**src/rtl/wb_port_arbiter.sv**
```systemverilog
// wb_port_arbiter: register-file write-port scheduler for WB and aux results.
// Optional aux starvation guard enabled by defining WB_ARB_STARVE_EN.
module wb_port_arbiter #(
  parameter int STARVE_LIMIT = 4
) (
  input  logic        clk,
  input  logic        reset,
  input  logic        pipe_valid,
  input  logic        pipe_double,
  input  logic [4:0]  pipe_rd,
  input  logic [63:0] pipe_data,
  output logic        pipe_stall,
  input  logic        aux_valid,
  input  logic        aux_double,
  input  logic [4:0]  aux_rd,
  input  logic [63:0] aux_data,
  output logic        aux_ready,
  output logic        rf_we,
  output logic [4:0]  rf_addr,
  output logic [31:0] rf_data,
  output logic        rf_src,
  output logic        busy
);

  typedef enum logic {IDLE, DBL2} state_t;

  localparam logic [3:0] LIM = 4'(STARVE_LIMIT);

  state_t      state, state_nxt;
  logic        force_aux;
  logic        grant_pipe, grant_aux;
  logic        sel_double;
  logic [4:0]  sel_rd, sel_base;
  logic [63:0] sel_data;
  logic [4:0]  hold_addr;
  logic [31:0] hold_data;

`ifdef WB_ARB_STARVE_EN
  logic [3:0] starve_cnt;

  // count refused aux cycles, saturating; clear on acceptance
  always_ff @(posedge clk or posedge reset) begin
    if (reset) begin
      starve_cnt <= 4'd0;
    end else if (aux_valid && aux_ready) begin
      starve_cnt <= 4'd0;
    end else if (aux_valid && starve_cnt != LIM) begin
      starve_cnt <= starve_cnt + 4'd1;
    end
  end

  assign force_aux = aux_valid && (starve_cnt == LIM);
`else
  logic unused_lim;
  assign unused_lim = ^LIM;
  assign force_aux  = 1'b0;
`endif

  // grant selection, handshakes and next state
  always_comb begin
    grant_pipe = 1'b0;
    grant_aux  = 1'b0;
    pipe_stall = 1'b0;
    aux_ready  = 1'b0;
    state_nxt  = state;
    unique case (state)
      IDLE: begin
        if (force_aux) begin
          grant_aux  = 1'b1;
          aux_ready  = 1'b1;
          pipe_stall = pipe_valid;
        end else if (pipe_valid) begin
          grant_pipe = 1'b1;
        end else if (aux_valid) begin
          grant_aux = 1'b1;
          aux_ready = 1'b1;
        end
        if ((grant_pipe && pipe_double) ||
            (grant_aux && aux_double))
          state_nxt = DBL2;
      end
      DBL2: begin
        pipe_stall = pipe_valid;
        state_nxt  = IDLE;
      end
      default: state_nxt = IDLE;
    endcase
  end

  assign sel_double = grant_aux ? aux_double : pipe_double;
  assign sel_rd     = grant_aux ? aux_rd     : pipe_rd;
  assign sel_data   = grant_aux ? aux_data   : pipe_data;
  assign sel_base   = sel_rd & 5'b11110;

  // state register, registered write port and held second word
  always_ff @(posedge clk or posedge reset) begin
    if (reset) begin
      state     <= IDLE;
      rf_we     <= 1'b0;
      rf_addr   <= 5'd0;
      rf_data   <= 32'd0;
      rf_src    <= 1'b0;
      hold_addr <= 5'd0;
      hold_data <= 32'd0;
    end else begin
      state <= state_nxt;
      if (state == DBL2) begin
        rf_we   <= (hold_addr != 5'd0);
        rf_addr <= hold_addr;
        rf_data <= hold_data;
      end else if (grant_pipe || grant_aux) begin
        rf_src <= grant_aux;
        if (sel_double) begin
          rf_we     <= (sel_base != 5'd0);
          rf_addr   <= sel_base;
          rf_data   <= sel_data[63:32];
          hold_addr <= sel_base | 5'd1;
          hold_data <= sel_data[31:0];
        end else begin
          rf_we   <= (sel_rd != 5'd0);
          rf_addr <= sel_rd;
          rf_data <= sel_data[31:0];
        end
      end else begin
        rf_we <= 1'b0;
      end
    end
  end

  assign busy = (state == DBL2);

endmodule

```
**config.mk**
```make
export PLATFORM = asap7
export DESIGN_NAME = wb_port_arbiter
export DESIGN_NICKNAME = d
export VERILOG_FILES = /design/src/rtl/wb_port_arbiter.sv
export SDC_FILE = /design/constraint.sdc
export NUM_CORES = 1
export LEC_CHECK = 0
export ABC_AREA = 1
export ABC_CLOCK_PERIOD_IN_PS = 260
export BUFFER_PORTS_ARGS = -buffer_cell BUFx3_ASAP7_75t_R
export CORE_MARGIN = 0.5
export CORE_UTILIZATION = 54
export CORNER = BC
export DETAILED_ROUTE_END_ITERATION = 7
export PLACE_DENSITY = 0.83
export REMOVE_ABC_BUFFERS = 1
export SYNTH_ARGS = -nofsm -noshare
export SYNTH_HDL_FRONTEND = slang
export SYNTH_SLANG_ARGS = --single-unit
```
**constraint.sdc**
```tcl
# times in ps, capacitances in fF
create_clock -name clk -period 260 [get_ports clk]
set_input_delay 39 -clock clk [delete_from_list [all_inputs] [get_ports clk]]
set_output_delay 39 -clock clk [all_outputs]
set_load 1 [all_outputs]
```
# Yosys cells after proc, flatten, opt, wreduce, memory -nomap -nowiden
# Index checks and enable logic that the tools add are counted.
# totals
register_bits	77
in_bits	144
ram_bits	0
wordCells	41
out_inout_bits	42
romBits	0
mem_count	0
latchBits	0
# classes
n_shift	0
bitwise_logic	1
n_reduce_logical	10
eq_ne	0
n_div	0
add_sub_neg	0
n_mul	0
n_lt_le_gt_ge	0
n_mux	23
# ops
operator	count
two-way mux 32 bit	3
two-way mux 64 bit	1
two-way mux 5 bit	3
nonzero test 5 bit	3
two-way mux 1 bit	14
one-hot mux 1 bit (2 select lines)	2
AND reduction 3 bit	1
logical AND 1 bit	2
logical OR 1 bit	2
AND reduction 2 bit	1
nonzero test 2 bit	1
inverter 1 bit	1

# Logic depth before layout (Yosys ltp)
# depth
ltp_word	9
depth_mapped	9
mapped_depth_nobuf	7

# Least setup slack after synthesis
# Ideal clock, no wire load.
# synth_timing
kind	register to register
start	register state, in the netlist busy
end	register hold_data[0]
t_required_ps	245.4
t_arrival_ps	203.6
path_stages_with_launch	10
n_path_buf	3
setup_ps	14.6
path_slack_ps	41.7
cell_sequence	DFFASRHQNx1 -> BUFx3 -> NAND2x2 -> OAI21x1 -> OAI21x1 -> AND2x2 -> BUFx3 -> BUFx3 -> NAND2x1 -> OA21x2
# synth_between
elab_chain_len	3
# synth_rtl
element	line	rtl
start: declaration	29	state_t state, state_nxt;
start signal: assignment	106	state <= state_nxt;
two-way mux 1 bit	66	unique case (state)
two-way mux 1 bit or logical OR 1 bit (tied branches)	90, 111	
AND reduction 3 bit (no line)	n/a	
end signal: assignment	118	hold_data <= sel_data[31:0];
end: declaration	36	logic [31:0] hold_data;
# Parallel ways exist; a longest one is shown, timed or not.
# A chain may end at the register's enable or synchronous reset.

# Final worst setup path
# layout_timing
start	register state, in the netlist busy
end	output busy
# layout_rtl
element	line	rtl
end: declaration	22	output logic busy
# No word-level cell between the ends.

==> impl_metrics.csv <==
group,metric,value,unit
final_layout,nets,1063,
critical_path,cpMostUsedCell,"BUFx3",
timing,worst_slew_pin_slew,158,ps
grt,grt_pass1_wl,2530,µm
drt,wl_per_cell,1.55,µm
floorplanning,row_count,45,
placed_design,dp.cells,993,
timing,finalClockSkew,3.19,ps
critical_path,required,221,ps
synthesis,netlist_top_cells_area,"DFFASRHQNx1, OAI21x1, NAND2x1",
synthesis,ys_types,22,
drt,drt_drc_violations_left,0,
timing,relSlewSlack,50.8,%
pwr,power.static_leakage,55.0,nW
critical_path,critical-path-max-stage-delay,58,ps
cts,clk_path_buf_depth,2,
synthesis,synth-seq-cells,77,
synthesis,synthSimpleGateAreaFrac,23.5,%
grt,grt_pass1_vias,5908,
cts,clk_pin_slew_worst_paths,17,ps
floorplanning,io_pins,186,
status,status,"finished, final reports clean",
final_layout,mostFrequentLayoutCell,"BUFx3",
drt,firstDrtPassIters,3,
final_layout,drive_above_1_share,29.1,%
drt,vias,6188,
critical_path,crit_family,"buffers and inverters",
timing,finalCritPeriodShare,96.9,%
cts,cts-root-buf,"BUFx4",
synthesis,synth_compound_area_share,27.4,%
grt,grt_max_degree,135,
critical_path,critPathBufInv,4,
floorplanning,die_w,13.2,µm
synthesis,yosysWarningCount,1,
synthesis,synth_top_cell_by_area,"DFFASRHQNx1",
synthesis,synthCells,670,
drt,finalWirelength,1570,µm
synthesis,synth_comb_area_leader,"compound AO/OA/AOI/OAI gates",
timing,hold_violations,0,
pwr,power.density,15200,nW/µm²
synthesis,synth_top_area_share,36.3,%
cts,htreeDepth,3,
critical_path,cp-end-kind,"output pin",
cts,cts_tree,"done",
timing,timing.fmax,3970,MHz
floorplanning,die_y,13.2,µm
cts,clkLatencyLatePin,48,ps
cts,cts_buffers,9,
synthesis,yosys.area_share.adder,0,%
cts,cts.sinks,77,
final_layout,layout_common_cells,"BUFx3, INVx1, NAND2x1",
placed_design,finalWeightedCongestion,0.552,
critical_path,path_class,"reg -> out",
timing,setup_slack,7.99,ps
pwr,ir_drop,4.55,mV
grt,track_usage,11.0,%
floorplanning,start_util,54.4,%
synthesis,ys_seq_area_share,36.3,%
critical_path,crit_chain,"BUFx3 > INVx2 > BUFx3 > BUFx3",
critical_path,slowest_stage,"DFFASRHQNx1",
drt,ant_nets,0,
critical_path,crit_path_start,"busy$_DFF_PP0_",
final_layout,antenna_cells,0,
synthesis,synthArstFlopShare,100,%
critical_path,crit_path_start_kind,"register",
critical_path,critPathMaxFanout,34,
grt,gr-total-overflow,0,
critical_path,crit_arrival,213,ps
placed_design,portBuffers,185,
timing,final-setup-viol-count,0,
cts,ctsHoldBuffers,0,
worst_hold_path,hold_path_class,"in -> async",
placed_design,pre_cts_slack,33.3,ps
synthesis,synthXorXnorAreaFrac,0,%
timing,fin_crit,252,ps
drt,vias_per_cell,6.10,
final_layout,syn2layout_area_growth,30.5,%
timing,report.final.slew_viol_count,0,
floorplanning,die_area,174,µm²
placed_design,dp_hpwl,1100,µm
floorplanning,core_region_area,148,µm²
job,max_cap_violations,0,
synthesis,ys.flop_type,"DFFASRHQNx1",
synthesis,synth_area,80.3,µm²
critical_path,r2r-start,"busy$_DFF_PP0_",
final_layout,finalNonFillerCells,1014,
synthesis,syn_area_per_cell,0.120,µm²
drt,drt_first_iter_violations,95,
-- metal layers --
| metal | wire length, µm | track usage (%) | share of wire [%] |
|---|---|---|---|
| M2 | 541 | 25.0 | 34 |
| M3 | 768 | 21.5 | 49 |
| M4 | 211 | 4.56 | 13 |
| M5 | 50 | 3.00 | 3.2 |
| M6 | 0 | 0 | 0 |
| M7 | 0 | 0 | 0 |
-- kinds of logic after synthesis --
group	Yosys count
compound gates	186
flops	77
other cells	1
simple gates	212
buf+inv	194
-- cells in the mapped netlist (2+ instances only) --
master and count:
INVx1 150, NAND2x1 130, OAI21x1 107, DFFASRHQNx1 77
NOR2x1 76, OA21x2 33, AOI22x1 32, BUFx2 28
AO21x1 9, BUFx3 9, AO221x1 4, BUFx6f 4
INVx2 2
-- metrics by stage --
stage | hold WS [ps] | instance area, µm² | util, % | setup TNS (ps) | power, mW
3_3_place_gp | 47.1 | 101 | 68.5 | 0 | 1.25
2_1_floorplan | 47.2 | 80.2 | - | -27172 | 1.08
4_1_cts | 12.5 | 103 | 69.8 | 0 | 1.58
6_report | 12.0 | 105 | 71.0 | 0 | 1.59
3_5_place_dp | 47.2 | 101 | 68.5 | 0 | 1.26
5_1_grt | 11.0 | 105 | 71.0 | -1.16 | 1.64
-- flip-flops by register name, summed over array words and instances, names as in the netlist --
signal,flops
rf_we,1
hold_addr,5
rf_src,1
rf_addr,5
busy,1
rf_data,32
hold_data,32
-- what timing repair did --
action                     in CTS  in global routing
gates resized for setup         0                  9
setup buffers                   0                  2
setup endpoints to repair       0                 45
-- layout make-up --
class,instances,area (µm²)
fill,823,42.8
clock buffer,14,1.76
tie,77,3.37
multi-input combinational,398,41.4
tap,90,2.62
timing repair buffer,203,19.5
sequential,77,29.2
inverter,153,6.78
clock inverter,2,0.146
-- worst reg2reg max path, stage by stage (launching register included) --
cell and delay [ps]:
DFFASRHQNx1 57, NAND3x2 14, BUFx24 25, BUFx24 42, NAND2x1 49, OAI21x1 15
NOR2x1 12, OAI21x1 10, NAND2x1 12
-- path summary, 6_finish.rpt --
check / end / slack, ps / cells past startpoint
worst max-delay path: busy / 8 / 4
worst min-delay path: rf_data[13]$_DFFE_PP0P_ / 12 / 2
worst max register to register: rf_data[9]$_DFFE_PP0P_ / 11 / 8
worst min register to register: rf_src$_DFFE_PP0P_ / 47 / 2
max in group asynchronous: hold_data[14]$_DFFE_PP0P_ / 184 / 3
min in group clk: hold_data[21]$_DFFE_PP0P_ / 14 / 4
-- where the power goes --
| part | total [mW] | switching [mW] | leakage [nW] | internal (mW) |
|---|---|---|---|---|
| sequential | 0.571 | 0.0355 | 9.20 | 0.535 |
| combinational | 0.692 | 0.376 | 44.2 | 0.316 |
| clock | 0.327 | 0.154 | 1.55 | 0.174 |
| total | 1.59 | 0.565 | 55.0 | 1.03 |
No activity file was read; power rests on OpenSTA's default activity.
